`src/rtl/bwt_table_loader.sv`:
```
// Loads the C, Occ and read/D lookup memories from a byte stream: parses a
// two-byte header, assembles entries and issues one registered write strobe per entry.
module bwt_table_loader (
  input  logic        clk,
  input  logic        rst_n,
  input  logic        start,
  input  logic        abort,
  input  logic [7:0]  in_data,
  input  logic        in_valid,
  output logic        in_ready,
  output logic        we_C,
  output logic [1:0]  waddr_C,
  output logic [7:0]  wdata_C,
  output logic        we_Occ,
  output logic [7:0]  waddr_Occ,
  output logic [31:0] wdata_Occ,
  output logic        we_rd,
  output logic [7:0]  waddr_rd,
  output logic [7:0]  wdata_d,
  output logic [1:0]  wdata_read,
  output logic        busy,
  output logic        done,
  output logic        err
);

  localparam logic [2:0] S_IDLE = 3'd0;
  localparam logic [2:0] S_HDR0 = 3'd1;
  localparam logic [2:0] S_HDR1 = 3'd2;
  localparam logic [2:0] S_CTBL = 3'd3;
  localparam logic [2:0] S_OCC  = 3'd4;
  localparam logic [2:0] S_RD   = 3'd5;
  localparam logic [2:0] S_DONE = 3'd6;

  logic [2:0]  state_q, state_d;
  logic [7:0]  occ_last_q, occ_last_d;
  logic [7:0]  rd_last_q, rd_last_d;
  logic [1:0]  byte_idx_q, byte_idx_d;
  logic [31:0] asm_q, asm_d;
  logic [7:0]  rd_byte_q, rd_byte_d;
  logic [7:0]  occ_cnt_q, occ_cnt_d;
  logic [7:0]  rd_cnt_q, rd_cnt_d;
  logic        we_c_q, we_c_d;
  logic [1:0]  waddr_c_q, waddr_c_d;
  logic [7:0]  wdata_c_q, wdata_c_d;
  logic        we_occ_q, we_occ_d;
  logic [7:0]  waddr_occ_q, waddr_occ_d;
  logic [31:0] wdata_occ_q, wdata_occ_d;
  logic        we_rd_q, we_rd_d;
  logic [7:0]  waddr_rd_q, waddr_rd_d;
  logic [7:0]  wdata_d_q, wdata_d_d;
  logic [1:0]  wdata_read_q, wdata_read_d;
  logic        err_q, err_d;
  logic        accept;

  assign in_ready = (state_q == S_HDR0) || (state_q == S_HDR1) || (state_q == S_CTBL) ||
                    (state_q == S_OCC)  || (state_q == S_RD);
  assign accept   = in_valid & in_ready;

  always_comb begin
    state_d      = state_q;
    occ_last_d   = occ_last_q;
    rd_last_d    = rd_last_q;
    byte_idx_d   = byte_idx_q;
    asm_d        = asm_q;
    rd_byte_d    = rd_byte_q;
    occ_cnt_d    = occ_cnt_q;
    rd_cnt_d     = rd_cnt_q;
    we_c_d       = 1'b0;
    waddr_c_d    = waddr_c_q;
    wdata_c_d    = wdata_c_q;
    we_occ_d     = 1'b0;
    waddr_occ_d  = waddr_occ_q;
    wdata_occ_d  = wdata_occ_q;
    we_rd_d      = 1'b0;
    waddr_rd_d   = waddr_rd_q;
    wdata_d_d    = wdata_d_q;
    wdata_read_d = wdata_read_q;
    err_d        = err_q;

    case (state_q)
      S_IDLE: begin
        if (start && !abort) begin
          state_d    = S_HDR0;
          err_d      = 1'b0;
          byte_idx_d = 2'd0;
          asm_d      = 32'd0;
          occ_cnt_d  = 8'd0;
          rd_cnt_d   = 8'd0;
        end
      end
      S_HDR0: begin
        if (accept) begin
          occ_last_d = in_data;
          state_d    = S_HDR1;
        end
      end
      S_HDR1: begin
        if (accept) begin
          rd_last_d  = in_data;
          byte_idx_d = 2'd0;
          state_d    = S_CTBL;
        end
      end
      S_CTBL: begin
        if (accept) begin
          we_c_d     = 1'b1;
          waddr_c_d  = byte_idx_q;
          wdata_c_d  = in_data;
          byte_idx_d = byte_idx_q + 2'd1;
          if (byte_idx_q == 2'd3) state_d = S_OCC;
        end
      end
      S_OCC: begin
        if (accept) begin
          // Little-endian: the first (A) byte ends up in [7:0] after four shifts.
          asm_d      = {in_data, asm_q[31:8]};
          byte_idx_d = byte_idx_q + 2'd1;
          if (byte_idx_q == 2'd3) begin
            we_occ_d    = 1'b1;
            waddr_occ_d = occ_cnt_q;
            wdata_occ_d = {in_data, asm_q[31:8]};
            occ_cnt_d   = occ_cnt_q + 8'd1;
            if (occ_cnt_q == occ_last_q) state_d = S_RD;
          end
        end
      end
      S_RD: begin
        if (accept) begin
          if (byte_idx_q[0] == 1'b0) begin
            rd_byte_d  = in_data;
            byte_idx_d = 2'd1;
          end else begin
            we_rd_d      = 1'b1;
            waddr_rd_d   = rd_cnt_q;
            wdata_d_d    = rd_byte_q;
            wdata_read_d = in_data[1:0];
            if (in_data[7:2] != 6'd0) err_d = 1'b1;
            rd_cnt_d     = rd_cnt_q + 8'd1;
            byte_idx_d   = 2'd0;
            if (rd_cnt_q == rd_last_q) state_d = S_DONE;
          end
        end
      end
      S_DONE: state_d = S_IDLE;
      default: state_d = S_IDLE;
    endcase

    // Abort wins over any byte accepted on the same edge: no strobe, no error update.
    if (abort && (state_q != S_IDLE)) begin
      state_d    = S_IDLE;
      we_c_d     = 1'b0;
      we_occ_d   = 1'b0;
      we_rd_d    = 1'b0;
      err_d      = err_q;
      byte_idx_d = 2'd0;
      asm_d      = 32'd0;
      rd_byte_d  = 8'd0;
    end
  end

  always_ff @(posedge clk) begin
    if (!rst_n) begin
      state_q      <= S_IDLE;
      occ_last_q   <= 8'd0;
      rd_last_q    <= 8'd0;
      byte_idx_q   <= 2'd0;
      asm_q        <= 32'd0;
      rd_byte_q    <= 8'd0;
      occ_cnt_q    <= 8'd0;
      rd_cnt_q     <= 8'd0;
      we_c_q       <= 1'b0;
      waddr_c_q    <= 2'd0;
      wdata_c_q    <= 8'd0;
      we_occ_q     <= 1'b0;
      waddr_occ_q  <= 8'd0;
      wdata_occ_q  <= 32'd0;
      we_rd_q      <= 1'b0;
      waddr_rd_q   <= 8'd0;
      wdata_d_q    <= 8'd0;
      wdata_read_q <= 2'd0;
      err_q        <= 1'b0;
    end else begin
      state_q      <= state_d;
      occ_last_q   <= occ_last_d;
      rd_last_q    <= rd_last_d;
      byte_idx_q   <= byte_idx_d;
      asm_q        <= asm_d;
      rd_byte_q    <= rd_byte_d;
      occ_cnt_q    <= occ_cnt_d;
      rd_cnt_q     <= rd_cnt_d;
      we_c_q       <= we_c_d;
      waddr_c_q    <= waddr_c_d;
      wdata_c_q    <= wdata_c_d;
      we_occ_q     <= we_occ_d;
      waddr_occ_q  <= waddr_occ_d;
      wdata_occ_q  <= wdata_occ_d;
      we_rd_q      <= we_rd_d;
      waddr_rd_q   <= waddr_rd_d;
      wdata_d_q    <= wdata_d_d;
      wdata_read_q <= wdata_read_d;
      err_q        <= err_d;
    end
  end

  assign we_C       = we_c_q;
  assign waddr_C    = waddr_c_q;
  assign wdata_C    = wdata_c_q;
  assign we_Occ     = we_occ_q;
  assign waddr_Occ  = waddr_occ_q;
  assign wdata_Occ  = wdata_occ_q;
  assign we_rd      = we_rd_q;
  assign waddr_rd   = waddr_rd_q;
  assign wdata_d    = wdata_d_q;
  assign wdata_read = wdata_read_q;
  assign busy       = (state_q != S_IDLE);
  assign done       = (state_q == S_DONE);
  assign err        = err_q;

endmodule

```
`config.mk`:
```
export PLATFORM = ihp-sg13g2
export DESIGN_NAME = bwt_table_loader
export DESIGN_NICKNAME = d
export VERILOG_FILES = /design/src/rtl/bwt_table_loader.sv
export SDC_FILE = /design/constraint.sdc
export NUM_CORES = 1
export LEC_CHECK = 0
export BUFFER_PORTS_ARGS = -buffer_cell sg13g2_buf_2
export CORE_AREA = 20 20 173 176
export CTS_BUF_LIST = sg13g2_buf_4 sg13g2_buf_8
export DETAILED_ROUTE_END_ITERATION = 7
export DIE_AREA = 0 0 193 196
export GPL_ROUTABILITY_DRIVEN = 1
export GPL_TIMING_DRIVEN = 0
export PLACE_DENSITY_LB_ADDON = 0.2
export SLEW_MARGIN = 20
export SYNTH_ARGS = -nofsm -noshare
export SYNTH_HDL_FRONTEND = slang
export SYNTH_SLANG_ARGS = --single-unit
```
`constraint.sdc`:
```
create_clock -name clk -period 2.7 [get_ports clk]
set_input_delay 0.405 -clock clk [delete_from_list [all_inputs] [get_ports clk]]
set_output_delay 0.405 -clock clk [all_outputs]
set_load 0.03 [all_outputs]
```
`ihp-sg13g2_excerpts/config.mk`:
```
# Some lines of ihp-sg13g2/config.mk
# A value set with ?= is a default, which the design's own settings replace.
export DONT_USE_CELLS += \
sg13g2_lgcp_1 \
sg13g2_sighold \
sg13g2_slgcp_1 \
sg13g2_dfrbp_2
export CORE_MARGIN ?= 17.5
export PLACE_DENSITY ?= 0.65
export MIN_ROUTING_LAYER    ?= Metal2
export MAX_ROUTING_LAYER    ?= Metal5
```
`ihp-sg13g2_excerpts/tech.lef`:
```
# Some lines of ihp-sg13g2/lef/sg13g2_tech.lef
LAYER Metal1
  TYPE ROUTING ;
  DIRECTION HORIZONTAL ;
  PITCH 0.42 ;
  WIDTH 0.16 ;
END Metal1
LAYER Metal2
  TYPE ROUTING ;
  DIRECTION VERTICAL ;
  PITCH 0.48 ;
  WIDTH 0.20 ;
END Metal2
LAYER Metal3
  TYPE ROUTING ;
  DIRECTION HORIZONTAL ;
  PITCH 0.42 ;
  WIDTH 0.20 ;
END Metal3
LAYER Metal4
  TYPE ROUTING ;
  DIRECTION VERTICAL ;
  PITCH 0.48 ;
  WIDTH 0.20 ;
END Metal4
LAYER Metal5
  TYPE ROUTING ;
  DIRECTION HORIZONTAL ;
  PITCH 0.42 ;
  WIDTH 0.20 ;
END Metal5
# Some lines of ihp-sg13g2/lef/sg13g2_stdcell.lef
SITE CoreSite
  CLASS CORE ;
  SIZE 0.48 BY 3.78 ;
END CoreSite
```
`ihp-sg13g2_excerpts/setRC.tcl`:
```
# Some lines of ihp-sg13g2/setRC.tcl
# Resistance in kohm and capacitance in pF, per um of wire. Final timing uses extracted values instead.
set_layer_rc -layer Metal2 -resistance 2.53519E-03 -capacitance 1.69121E-04
set_layer_rc -layer Metal3 -resistance 1.54329E-03 -capacitance 1.82832E-04
set_layer_rc -layer Metal4 -resistance 6.31424E-04 -capacitance 1.66454E-04
set_layer_rc -layer Metal5 -resistance 6.84051E-04 -capacitance 8.57431E-05
set_wire_rc -signal -resistance 2.07259E-03 -capacitance 1.73072E-04
set_wire_rc -clock -resistance 2.48603E-03 -capacitance 1.44812E-04
```
`ihp-sg13g2_excerpts/cells.lib`:
```
/* Excerpt of the cell library that the flow read, with its values unchanged. It holds, for a
   selection of cell families, the type with the most total area after synthesis of run 1. Some
   cells of the worst setup path after synthesis of run 1 are included. Some of that path's arcs
   have their delay table, in full. Further tables are examples, with their first few index points
   only. Other cells, attributes and tables are omitted. */
/* ihp-sg13g2/lib/sg13g2_stdcell_typ_1p20V_25C.lib */
library (sg13g2_stdcell_typ_1p20V_25C) {
  delay_model : table_lookup;
  capacitive_load_unit (1,pf);
  leakage_power_unit : "1pW";
  time_unit : "1ns";
  voltage_unit : "1V";
  nom_temperature : 25;
  nom_voltage : 1.2;
  operating_conditions (sg13g2_stdcell_typ_1p20V_25C) {
    process : 1;
    temperature : 25;
    voltage : 1.2;
  }
  power_lut_template (POWER_7x7ds1) {
    variable_1 : input_transition_time;
    variable_2 : total_output_net_capacitance;
  }
  lu_table_template (TIMING_DELAY_7x7ds1) {
    variable_1 : input_net_transition;
    variable_2 : total_output_net_capacitance;
  }
  power_lut_template (passive_POWER_7x1ds1) {
    variable_1 : input_transition_time;
  }
  cell (sg13g2_a21oi_1) {
    area : 9.072;
    cell_leakage_power : 114.477;
    pin (Y) {
      direction : "output";
      function : "!((A1*A2)+B1)";
    }
    pin (A1) {
      direction : "input";
      capacitance : 0.00301392;
    }
    pin (A2) {
      direction : "input";
      capacitance : 0.00304949;
    }
    pin (B1) {
      direction : "input";
      capacitance : 0.00287829;
    }
  }
  cell (sg13g2_buf_1) {
    area : 7.2576;
    cell_leakage_power : 110.317;
    pin (X) {
      direction : "output";
      function : "A";
    }
    pin (A) {
      direction : "input";
      capacitance : 0.00226339;
    }
  }
  cell (sg13g2_buf_4) {
    area : 14.5152;
    pin (X) {
      direction : "output";
      function : "A";
      timing () {
        related_pin : "A";
        timing_sense : positive_unate;
        timing_type : combinational;
        cell_fall (TIMING_DELAY_7x7ds1) {
          index_1 ("0.0186, 0.0966, 0.174, 0.3294, 0.6408, 1.263, 2.5074");
          index_2 ("0.001, 0.0936, 0.156, 0.2592, 0.432, 0.72, 1.2");
          values ( \
            "0.0624446, 0.126646, 0.162059, 0.219971, 0.3164, 0.47678, 0.744084", \
            "0.0998451, 0.165055, 0.200625, 0.258456, 0.354944, 0.515315, 0.782426", \
            "0.124525, 0.191821, 0.227359, 0.285247, 0.381483, 0.541902, 0.809068", \
            "0.159644, 0.231784, 0.267445, 0.325087, 0.421314, 0.581694, 0.848629", \
            "0.206049, 0.287523, 0.324136, 0.381138, 0.476863, 0.636349, 0.903047", \
            "0.260422, 0.356317, 0.393672, 0.451581, 0.546171, 0.704788, 0.970741", \
            "0.316414, 0.433542, 0.476436, 0.536923, 0.632485, 0.792146, 1.05667" \
          );
        }
      }
    }
    pin (A) {
      direction : "input";
      capacitance : 0.00370215;
    }
  }
  cell (sg13g2_dfrbpq_1) {
    area : 48.9888;
    cell_leakage_power : 510.516;
    pin (Q) {
      direction : "output";
      function : "IQ";
    }
    pin (CLK) {
      direction : "input";
      capacitance : 0.00276968;
      internal_power () {
        rise_power (passive_POWER_7x1ds1) {
          index_1 ("0.0186, 0.0966, 0.174");
          values ( \
            "0.0110468, 0.0106605, 0.0106869" \
          );
        }
      }
    }
    pin (D) {
      direction : "input";
      capacitance : 0.00141962;
    }
    pin (RESET_B) {
      direction : "input";
      capacitance : 0.00508666;
    }
    ff (IQ,IQN) {
      clear : "RESET_B'";
      clocked_on : "CLK";
      next_state : "D";
    }
  }
  cell (sg13g2_nand2_1) {
    area : 7.2576;
    cell_leakage_power : 81.2456;
    pin (Y) {
      direction : "output";
      function : "!(A*B)";
      internal_power () {
        related_pin : "B";
        rise_power (POWER_7x7ds1) {
          index_1 ("0.0186, 0.0966");
          index_2 ("0.001, 0.0234");
          values ( \
            "0.00191815, 0.00206323", \
            "0.00176814, 0.00192937" \
          );
        }
      }
    }
    pin (A) {
      direction : "input";
      capacitance : 0.00288593;
    }
    pin (B) {
      direction : "input";
      capacitance : 0.00297812;
    }
  }
  cell (sg13g2_nand3_1) {
    area : 9.072;
    pin (Y) {
      direction : "output";
      function : "!(A*B*C)";
      timing () {
        related_pin : "C";
        timing_sense : negative_unate;
        timing_type : combinational;
        cell_fall (TIMING_DELAY_7x7ds1) {
          index_1 ("0.0186, 0.0966, 0.174, 0.3294, 0.6408, 1.263, 2.5074");
          index_2 ("0.001, 0.0234, 0.039, 0.0648, 0.108, 0.18, 0.3");
          values ( \
            "0.0571511, 0.192513, 0.285443, 0.439264, 0.696317, 1.12471, 1.839", \
            "0.0828929, 0.223763, 0.317191, 0.471129, 0.728545, 1.15743, 1.87152", \
            "0.099889, 0.250183, 0.344842, 0.499122, 0.756678, 1.18554, 1.8998", \
            "0.123249, 0.295429, 0.395541, 0.55316, 0.811579, 1.24064, 1.95658", \
            "0.153729, 0.37037, 0.482429, 0.65214, 0.919915, 1.35218, 2.06685", \
            "0.191117, 0.4857, 0.621321, 0.817591, 1.11162, 1.56554, 2.29138", \
            "0.248953, 0.650458, 0.832689, 1.07665, 1.42319, 1.93123, 2.70611" \
          );
        }
      }
    }
    pin (A) {
      direction : "input";
      capacitance : 0.00287977;
    }
    pin (B) {
      direction : "input";
      capacitance : 0.00300949;
    }
    pin (C) {
      direction : "input";
      capacitance : 0.00297917;
    }
  }
  cell (sg13g2_nor2_2) {
    area : 10.8864;
    pin (Y) {
      direction : "output";
      function : "!(A+B)";
      timing () {
        related_pin : "B";
        timing_sense : negative_unate;
        timing_type : combinational;
        cell_fall (TIMING_DELAY_7x7ds1) {
          index_1 ("0.0186, 0.0966, 0.174, 0.3294, 0.6408, 1.263, 2.5074");
          index_2 ("0.001, 0.0234, 0.039, 0.0648, 0.108, 0.18, 0.3");
          values ( \
            "0.0197571, 0.0476104, 0.0650549, 0.0937577, 0.141823, 0.221673, 0.354802", \
            "0.0386333, 0.0870498, 0.10944, 0.141944, 0.191559, 0.271936, 0.405015", \
            "0.0485818, 0.112864, 0.141504, 0.180362, 0.23623, 0.320312, 0.454285", \
            "0.060578, 0.150354, 0.188545, 0.239802, 0.308881, 0.40617, 0.549165", \
            "0.0757694, 0.202549, 0.257308, 0.327136, 0.420615, 0.5438, 0.714947", \
            "0.0931214, 0.270547, 0.349765, 0.451501, 0.580804, 0.751288, 0.973879", \
            "0.108972, 0.352664, 0.46555, 0.612956, 0.803258, 1.04346, 1.35258" \
          );
        }
      }
    }
    pin (A) {
      direction : "input";
      capacitance : 0.00580332;
    }
    pin (B) {
      direction : "input";
      capacitance : 0.00560432;
    }
  }
}
```
**Word level (Yosys, flattened, before mapping)**

Index checks and enable logic that the tools add are counted.

- Flip-flop bits (word level): 149
- Input bits: 13
- Logic and storage cells: 118
- Output and inout port bits: 75

- Muxes and demuxes: 36
- Reduce and logical (&&, ||, !) cells: 30
- Add/sub/neg operators: 3
- Eq/ne operators: 22
- Bitwise logic cells: 8

Operators by type and width:

| operator | number |
|---|---|
| two-way mux 32 bit | 2 |
| one-hot mux 32 bit (2 select lines) | 1 |
| two-way mux 8 bit | 5 |
| two-way mux 3 bit | 11 |
| one-hot mux 8 bit (2 select lines) | 2 |
| one-hot mux 3 bit (6 select lines) | 1 |
| adder 8 x 1 -> 8 bit, second input constant | 2 |
| equality test 8 bit | 2 |
| != test 2 bit, second input constant | 7 |
| != test 2 x 1 -> 1 bit, second input constant | 6 |
| AND reduction 3 bit | 4 |
| AND reduction 11 bit | 1 |
| equality test 3 bit, second input constant | 3 |
| two-way mux 1 bit | 8 |
| two-way mux 2 bit | 4 |
| one-hot mux 2 bit (4 select lines) | 1 |
| AND reduction 4 bit | 2 |
| OR reduction 4 bit | 2 |
| inverter 1 bit | 7 |
| equality test 3 x 2 -> 1 bit, second input constant | 2 |
| AND reduction 2 bit | 3 |
| AND reduction 6 bit | 1 |
| nonzero test 6 bit | 1 |
| AND reduction 5 bit | 1 |
| other kinds (14) | 20 |

**Depth between registers and ports, before layout**

Gate-level depths: netlist of run 1.

- Word-level depth: 8
- Depth in mapped cells: 10
- Depth with buffers taken out: 6

**Worst setup path after synthesis of run 1**

OpenSTA, ideal clock, no wires.

- Kind: in2reg
- Start point: in in_valid
- End point: reg occ_cnt_q[7]
- Arrival time: 1.266 ns
- Path slack: 1.310 ns
- Stages: 9
- Data required time: 2.577 ns
- Buffers on the path: 3
- Setup time: 0.123 ns
- Path through: buf_8 > nor2b_2 > buf_8 > nand4_1 > buf_4 > nor3_2 > nand3_1 > mux2_1 > nor2_2

- Longest elaborated chain between the ends: 3

Ends and longest elaborated chain:

| element | RTL line | RTL |
|---|---|---|
| from (decl) | 9 | `input logic in_valid,` |
| bitwise AND 1 bit | 57 | `assign accept = in_valid & in_ready;` |
| != test 2 bit (no source line) | - |  |
| AND reduction 4 bit (no source line) | - |  |
| to (signal assigned) | 189 | `occ_cnt_q <= occ_cnt_d;` |
| to (decl) | 40 | `logic [7:0] occ_cnt_q, occ_cnt_d;` |

No other way between the ends.
A chain may end at the register's enable or synchronous reset.

**Final worst setup path of run 1**

- Start point: reg state_q[1]
- End point: reg asm_q[20]

- Longest elaborated chain between the ends: 8
- Elaborated cells on any way between the ends: 19
- Those cells by class: eq/ne: 7; mux: 1; bitwise: 1; reduce/logical: 10

Ends and longest elaborated chain:

| element | RTL line | RTL |
|---|---|---|
| from (decl) | 34 | `logic [2:0] state_q, state_d;` |
| from (signal assigned) | 183 | `state_q <= state_d;` |
| equality test 3 x 1 -> 1 bit or equality test 3 x 2 -> 1 bit (tied branches) | 55 | `assign in_ready = (state_q == S_HDR0) \|\| (state_q == S_HDR1) \|\| (state_q == S_CTBL) \|\|` |
| logical OR 1 bit (3 in a row) | 55 |  |
| logical OR 1 bit | 56 | `(state_q == S_OCC) \|\| (state_q == S_RD);` |
| bitwise AND 1 bit | 57 |  |
| != test 2 bit (no source line) | - |  |
| AND reduction 3 bit (no source line) | - |  |
| to (signal assigned) | 187 | `asm_q <= asm_d;` |
| to (decl) | 38 | `logic [31:0] asm_q, asm_d;` |

Parallel ways exist; a longest one is shown, timed or not.

**The excerpt's cells in the synthesized netlist of run 1**

Instances and area:

| library cell | number | area (µm²) |
|---|---|---|
| dfrbpq_1 | 141 | 6907.4 |
| nand2_1 | 186 | 1349.9 |
| a21oi_1 | 111 | 1007.0 |
| nand3_1 | 39 | 353.8 |
| buf_1 | 44 | 319.3 |
| buf_4 | 7 | 101.6 |
| nor2_2 | 2 | 21.8 |
| types not in the excerpt (25) | 168 | 1923.2 |
| total | 698 | 11984.1 |

**Worst setup path after synthesis of run 1, arc by arc**

OpenSTA, ideal clock, no wires.

- Kind: in2reg
- Input arrival: 0.4050 ns

Arcs:

| library cell | arc | transitions | input slew (ns) | load (pF) | cell delay (ns) | arrival at the output (ns) |
|---|---|---|---|---|---|---|
| buf_8 | A -> X | rise -> rise | 0.0000 | 0.0178 | 0.0534 | 0.4584 |
| nor2b_2 | B_N -> Y | rise -> rise | 0.0216 | 0.0087 | 0.1028 | 0.5612 |
| buf_8 | A -> X | rise -> rise | 0.0554 | 0.0304 | 0.0853 | 0.6465 |
| nand4_1 | C -> Y | rise -> fall | 0.0302 | 0.0036 | 0.1033 | 0.7498 |
| buf_4 | A -> X | fall -> fall | 0.0845 | 0.0198 | 0.1072 | 0.8570 |
| nor3_2 | B -> Y | fall -> rise | 0.0321 | 0.0113 | 0.1152 | 0.9722 |
| nand3_1 | C -> Y | rise -> fall | 0.1165 | 0.0050 | 0.1129 | 1.0851 |
| mux2_1 | S -> X | fall -> rise | 0.0770 | 0.0058 | 0.1552 | 1.2403 |
| nor2_2 | B -> Y | rise -> fall | 0.0424 | 0.0014 | 0.0262 | 1.2665 |

- Arrival time: 1.2665 ns
- Data required time: 2.5768 ns
- Path slack: 1.3104 ns

==> impl_metrics.csv, run 1 <==
group,metric,value,unit
run_status,status,"finished, violations left",
run_status,violations,"fanout limit",
die,design.core.area,23100,µm²
power,power_density,337,nW/µm²
yosys,syn_inst,698,
clock_network,cts_root_buf,"buf_8",
job,maxCapViolations,0,
sta,finalSetupViolCount,0,
power,ir_worst_vdd,5800,µV
sta,fin_skew,0.00832,ns
power,p_leak,569,nW
sta,slew_headroom,87.4,%
die,start_util,51.9,%
routing,metal3_length,10900,µm
routing,top_layer,"Metal5",
place,postPlaceCellArea,14000,µm²
sta,worst_pin_slew,0.315,ns
worst_setup_path,cp-start-kind,"flop",
routing,drtIter0Drc,241,
hold_path,hold_class,"flop to flop",
worst_setup_path,cp-end-kind,"flop",
global_routing,overflow,0,
yosys,yosysWarnings,1,
global_routing,grt.total_usage,8.95,%
worst_setup_path,critPathRequiredTime,2.87,ns
yosys,syn_area,12000,µm²
routing,final_antenna_net_count,0,
place,io_buffers,77,
yosys,synth-seq-cells,141,
place,place.gp.congestion,0.531,
die,dieArea,37800,µm²
layout,final_cell_area,15200,µm²
die,ios,88,
clock_network,cts_hold_buffers,0,
global_routing,grt_pass1_wl,38300,µm
sta,setup_tns,0,ns
clock_network,ctsLongestPathBuffers,3,
worst_setup_path,path_max_fanout,8,
sta,layout_min_cycle_time,1.95,ns
global_routing,grt_pass1_vias,5676,
yosys,yosysUniqueCellTypes,32,
worst_setup_path,crit_arrival,2.12,ns
routing,wl_per_cell,24.3,µm
clock_network,clock_sinks,141,
worst_setup_path,ff2ff_setup_slack,0.75,ns
layout,n_antenna_cell,0,
routing,via_per_inst,5.32,
clock_network,cts_resized,0,
layout,syn_to_final_growth,27.1,%
routing,wirelength,24800,µm
die,core.rowCount,40,
layout,mostFrequentLayoutCell,"nand2_1",
global_routing,antenna_found_initial,0,
worst_setup_path,critPathKind,"flop to flop",
sta,post-route-period-util,72.1,%
routing,drc,0,
place,hpwl,18700,µm
clock_network,cts.clk_slew.worst_paths,0.03,ns
routing,drt-pass1-iter-count,4,
die,die_w,193,µm
yosys,yosysSeqAreaShare,57.6,%
sta,maxSlewViolCount,0,
yosys,avgSynthCellArea,17.2,µm²
routing,vias,5426,
clock_network,htree_levels,5,
sta,drv_fanout,1,
global_routing,grt_max_degree,17,
layout,nNetsFinal,1021,
sta,fmax,0.513,GHz
die,die_y,196,µm
sta,hold_viol,0,
clock_network,clock_latency,0.31,ns
routing,metal4_length,631,µm
clock_network,cts_setup_buffers,0,
layout,final_cell_mix,"186 x nand2_1, 141 x dfrbpq_1, 141 x tiehi",
clock_network,cts_buffers,49,
yosys,synthFlopType,"dfrbpq_1",
layout,drive_gt1_share,15.6,%
routing,wl_metal2,13100,µm
clock_network,cts_tree,"done",
die,n_tap_cell,0,
sta,rsz0062_at_grt,"false",
[synth_stat cells (3+ instances only)]
cell type,n,area (µm²)
a21o_1,5,63.5
a21oi_1,111,1010
and2_1,15,136
and3_1,4,50.8
buf_1,44,319
buf_2,11,99.8
buf_4,7,102
buf_8,7,165
dfrbpq_1,141,6910
inv_1,7,38.1
mux2_1,12,218
nand2_1,186,1350
nand2b_1,13,118
nand3_1,39,354
nand3b_1,3,38.1
nand4_1,8,87.1
nor2_1,30,218
nor2b_1,3,27.2
nor4_1,4,43.5
o21ai_1,4,36.3
xnor2_1,7,102
xor2_1,21,305
[worst paths after layout]
path,cells after the start,endpoint,startpoint
max,14,asm_q[20]$_SDFFE_PP0P_,state_q[1]$_SDFFE_PP0P_
min,2,wdata_Occ[0]$_SDFFE_PN0P_,asm_q[8]$_SDFFE_PP0P_
max reg2reg,14,asm_q[20]$_SDFFE_PP0P_,state_q[1]$_SDFFE_PP0P_
min reg2reg,2,wdata_Occ[0]$_SDFFE_PN0P_,asm_q[8]$_SDFFE_PP0P_
[area by class of cell]
cell class	count	area [µm²]
clock buffer	49	1160
sequential	141	6910
timing repair buffer	119	1000
inverter	7	38.1
fill	1177	7850
buffer	69	686
tie	141	1020
multi-input combinational	480	4350
clock inverter	13	70.8
[layer usage]
| metal | up-vias | track usage, % |
|---|---|---|
| Metal1 | 2904 | - |
| Metal5 | - | 0 |
| Metal4 | 2 | 0 |
| Metal3 | 75 | 14.5 |
| Metal2 | 2445 | 22.0 |
[critical path: stages, from the launching register on]
cell	delay, ns
dfrbpq_1	0.17
buf_4	0.07
buf_1	0.13
nor2b_2	0.08
buf_8	0.08
buf_1	0.15
and2_1	0.13
buf_4	0.09
buf_1	0.18
a21o_1	0.17
buf_8	0.09
buf_8	0.07
buf_1	0.15
nand3_1	0.14
a21oi_1	0.10
[flip-flops by register name, summed over array words and instances (netlist names)]
register	count
wdata_Occ	32
asm_q	24
occ_cnt_q	8
occ_last_q	8
rd_byte_q	8
rd_cnt_q	8
rd_last_q	8
waddr_Occ	8
waddr_rd	8
wdata_C	8
wdata_d	8
state_q	3
byte_idx_q	2
waddr_C	2
wdata_read	2
err	1
we_C	1
we_Occ	1
we_rd	1
[report_power, final]
part | total, mW | switching (mW) | internal, mW
clock network | 2.04 | 0.695 | 1.34
logic | 0.242 | 0.159 | 0.0828
registers | 2.86 | 0.00492 | 2.85
total | 5.13 | 0.859 | 4.27
[per-stage QoR]
stage               instances  power [mW]  util (%)  setup WS [ns]  hold WS, ns
global route             1019        5.27      66.0          0.633        0.301
CTS                      1019        5.14      66.0          0.758        0.289
floorplan                 838        3.04         -           1.31        0.273
finish                   1019        5.13      66.0          0.752        0.290
global placement          915        3.10      59.4           1.18        0.282
detailed placement        957        3.12      60.7          0.755        0.283
[cell families after synthesis]
family                 share of synthesized area, %
AO/OA/AOI/OAI                                  9.81
XOR/XNOR                                       3.39
buffers and inverters                          6.04
flip-flops                                     57.6
multiplexers                                   1.82
other                                        0.0606
AND/OR/NAND/NOR                                21.2
Note: power is estimated with default switching activity, not from simulation.
==> run 2: changes to the inputs <==
--- a/config.mk
+++ b/config.mk
@@ -5,11 +5,12 @@
 export SDC_FILE = /design/constraint.sdc
 export NUM_CORES = 1
 export LEC_CHECK = 0
+export ABC_AREA = 1
 export BUFFER_PORTS_ARGS = -buffer_cell sg13g2_buf_2
-export CORE_AREA = 20 20 173 176
+export CORE_AREA = 20 20 172 175
 export CTS_BUF_LIST = sg13g2_buf_4 sg13g2_buf_8
 export DETAILED_ROUTE_END_ITERATION = 7
-export DIE_AREA = 0 0 193 196
+export DIE_AREA = 0 0 192 195
 export GPL_ROUTABILITY_DRIVEN = 1
 export GPL_TIMING_DRIVEN = 0
 export PLACE_DENSITY_LB_ADDON = 0.2
==> constraint.sdc (replaced) <==
create_clock -name clk -period 1.9 [get_ports clk]
set_input_delay 0.285 -clock clk [delete_from_list [all_inputs] [get_ports clk]]
set_output_delay 0.285 -clock clk [all_outputs]
set_load 0.03 [all_outputs]
==> run 2 against run 1 <==
Effect of this change: the run still ends with fanout limit unresolved; clock skew increased by 0.00085 ns; design area decreased by 1.8%; fmax increased by 12%; critical path depth decreased by 2; synthesized area decreased by 2.1%; clock power increased by 40%; largest power group unchanged.
==> impl_metrics.csv, run 2 <==
group,metric,value,unit
run_status,status,"finished, violations left",
run_status,violations,"fanout limit",
global_routing,grt.total_usage,9.06,%
worst_setup_path,crit_arrival,1.91,ns
clock_network,cts_setup_buffers,0,
global_routing,antenna_found_initial,0,
hold_path,holdCritStartpoint,"wdata_C[5]$_SDFFE_PN0P_",
sta,post-route-period-util,91.7,%
sta,worst_pin_slew,0.302,ns
routing,wl_per_cell,24.4,µm
place,place.gp.congestion,0.520,
clock_network,ctsLongestPathBuffers,3,
yosys,synthTopCellsByCount,"141 x dfrbpq_1, 137 x a21oi_1, 130 x o21ai_1",
sta,hold_viol,0,
worst_setup_path,critPathRequiredTime,2.07,ns
layout,nNetsFinal,1036,
layout,final_cell_mix,"141 x dfrbpq_1, 141 x tiehi, 137 x a21oi_1",
global_routing,grt_pass1_wl,38000,µm
sta,layout_min_cycle_time,1.74,ns
die,die_w,192,µm
sta,drv_fanout,1,
die,die_y,195,µm
job,maxCapViolations,0,
clock_network,cts_buffers,49,
yosys,synth-seq-cells,141,
clock_network,cts_tree,"done",
worst_setup_path,cp-end-kind,"flop",
worst_setup_path,path_max_fanout,8,
sta,fin_skew,0.00918,ns
global_routing,overflow,0,
layout,syn_to_final_growth,27.4,%
layout,final_core_util,65.2,%
clock_network,htree_levels,5,
yosys,yosys.cell_count.top_type,"dfrbpq_1",
yosys,synth_xor_area_share,1.36,%
power,p_leak,574,nW
sta,setup_tns,0,ns
worst_setup_path,critPathKind,"flop to flop",
routing,via_per_inst,5.35,
sta,fin_hold_ws,0.282,ns
hold_path,hold_depth,2,
yosys,syn_inst,718,
yosys,avgSynthCellArea,16.3,µm²
power,p_int,6.59,mW
worst_setup_path,slowest_stage,"buf_1",
yosys,ys_top_cells_by_area,"dfrbpq_1 59%, a21oi_1 11%, o21ai_1 10%",
die,design.core.area,22900,µm²
sta,rsz0062_at_grt,"false",
worst_setup_path,ff2ff_setup_slack,0.16,ns
global_routing,grt_pass1_vias,5477,
routing,drt-pass1-iter-count,5,
layout,largest_reg_flops,32,
sta,fmax,0.574,GHz
yosys,yosysUniqueCellTypes,24,
routing,vias,5535,
hold_path,min_to,"wdata_C[5]$_SDFFE_PN0P_",
yosys,synth_comb_area_leader,"compound AO/OA/AOI/OAI gates",
yosys,synth-simple-area-share,9.65,%
yosys,yosysSeqAreaShare,58.8,%
routing,final_antenna_net_count,0,
routing,wirelength,25200,µm
worst_setup_path,reg2regPathDepth,12,
sta,finalSetupViolCount,0,
die,core.rowCount,40,
hold_path,hold_class,"flop to flop",
yosys,yosysWarnings,1,
power,power_density,555,nW/µm²
layout,n_antenna_cell,0,
worst_setup_path,r2r-end,"waddr_Occ[5]$_SDFFE_PN0P_",
yosys,synthFlopType,"dfrbpq_1",
clock_network,clock_latency,0.31,ns
place,io_buffers,77,
sta,setup_ws,0.158,ns
clock_network,cts_root_buf,"buf_8",
power,p_switching,1.70,mW
layout,fill_cells,1204,
die,ios,88,
power,p_sw_share,20.5,%
worst_setup_path,cp-start-kind,"flop",
power,combPwrFrac,11.3,%
die,dieArea,37400,µm²
sta,maxSlewViolCount,0,
yosys,syn_area,11700,µm²
sta,slew_headroom,88.0,%
routing,drtIter0Drc,291,
global_routing,grt_max_degree,17,
die,n_tap_cell,0,
worst_setup_path,regToRegStartpoint,"state_q[1]$_SDFFE_PP0P_",
power,p_seq_share,54.2,%
power,ir_worst_vdd,12500,µV
yosys,synth_compound_area_share,20.6,%
layout,drive_gt1_share,16.9,%
yosys,muxShareOfSynthArea,0,%
die,start_util,51.2,%
routing,drc,0,
yosys,yosysTopAreaCell,"dfrbpq_1",
power,power_frac_clock,34.5,%
clock_network,cts.clk_slew.worst_paths,0.03,ns
clock_network,clock_sinks,141,
worst_setup_path,crit_chain,"buf_8 > nor2_2 > nand2_2 > inv_4 > nand2_2 > nor2_2 > buf_8 > buf_1 > buf_2 > buf_1 > o21ai_1 > a21oi_1",
yosys,synth_top_area_share,58.8,%
place,hpwl,19300,µm
worst_setup_path,max_stage_delay,0.21,ns
place,place_ws,0.0310,ns
-- run 2: cell count changes after synthesis, sizes merged, moves of 13 or more --
cell | previous run | this run
nand2 | 186 | 38
o21ai | 4 | 130
inv | 7 | 106
nor2 | 32 | 66
nand3 | 39 | 12
a21oi | 113 | 137
xor2 | 21 | 1
and2 | 15 | 0
buf | 69 | 54
nand2b | 13 | 0
-- run 2: worst max-delay path by stage --
stage                            start                   endpoint  slack (ns)  depth (start not counted)
2_1_floorplan  state_q[1]$_SDFFE_PP0P_     asm_q[10]$_SDFFE_PP0P_        0.74                         11
3_3_place_gp                     rst_n  rd_byte_q[4]$_SDFFE_PP0P_        0.50                          7
3_5_place_dp                     rst_n  rd_byte_q[4]$_SDFFE_PP0P_        0.03                         10
4_1_cts        state_q[1]$_SDFFE_PP0P_          we_Occ$_SDFF_PP0_        0.15                         12
5_1_grt        state_q[1]$_SDFFE_PP0P_  waddr_Occ[1]$_SDFFE_PN0P_        0.01                         12
6_report       state_q[1]$_SDFFE_PP0P_  waddr_Occ[5]$_SDFFE_PN0P_        0.16                         12
-- run 2: layout make-up --
class | count | area [µm²] | area share [%]
clock inverters | 13 | 70.8 | 0.473
multi-input cells | 416 | 3710 | 24.8
flip-flops and latches | 141 | 6910 | 46.2
plain buffers | 54 | 515 | 3.45
tie cells | 141 | 1020 | 6.85
repair buffers | 114 | 969 | 6.48
clock buffers | 49 | 1160 | 7.73
inverters | 106 | 593 | 3.97
-- run 2: critical path, delay by kind of cell (launching register included) --
family                 cells  cell delay (ns)
buffers and inverters      6             0.84
AND/OR/NAND/NOR            4             0.39
flip-flops                 1             0.19
AO/OA/AOI/OAI              2             0.18
-- run 2: kinds of logic after synthesis --
family | after synthesis
xor gates and xnor gates | 11
buffers and inverters | 160
AOI/OAI and AO/OA | 267
DFF | 141
other | 1
and+or+nand+nor | 138
-- run 2: power by group through the flow --
stage,Clock [mW],Sequential [mW],Combinational [mW]
global placement,0,4.52,0.872
detailed placement,0,4.52,0.923
global route,3.04,4.51,1.04
CTS,2.89,4.49,0.928
finish,2.86,4.49,0.937
floorplan,0,4.50,0.652
-- run 2: layer usage --
layer,wire (µm),track usage [%],vias to the layer above
Metal5,34,0,-
Metal4,786,0.246,9
Metal3,11000,14.0,124
Metal2,13400,22.9,2451
Metal1,-,-,2951
-- run 2: what timing repair did --
item | CTS | global route
hold buffers | 0 | 0
gates resized for setup | 0 | 1
setup endpoints to repair | 0 | 1
-- run 2: metrics by stage --
stage	total power [mW]	cell area (µm²)	instances
2_1_floorplan	5.15	12800	858
3_3_place_gp	5.39	13500	935
3_5_place_dp	5.45	13700	972
4_1_cts	8.31	14900	1034
5_1_grt	8.59	14900	1034
6_report	8.29	14900	1034
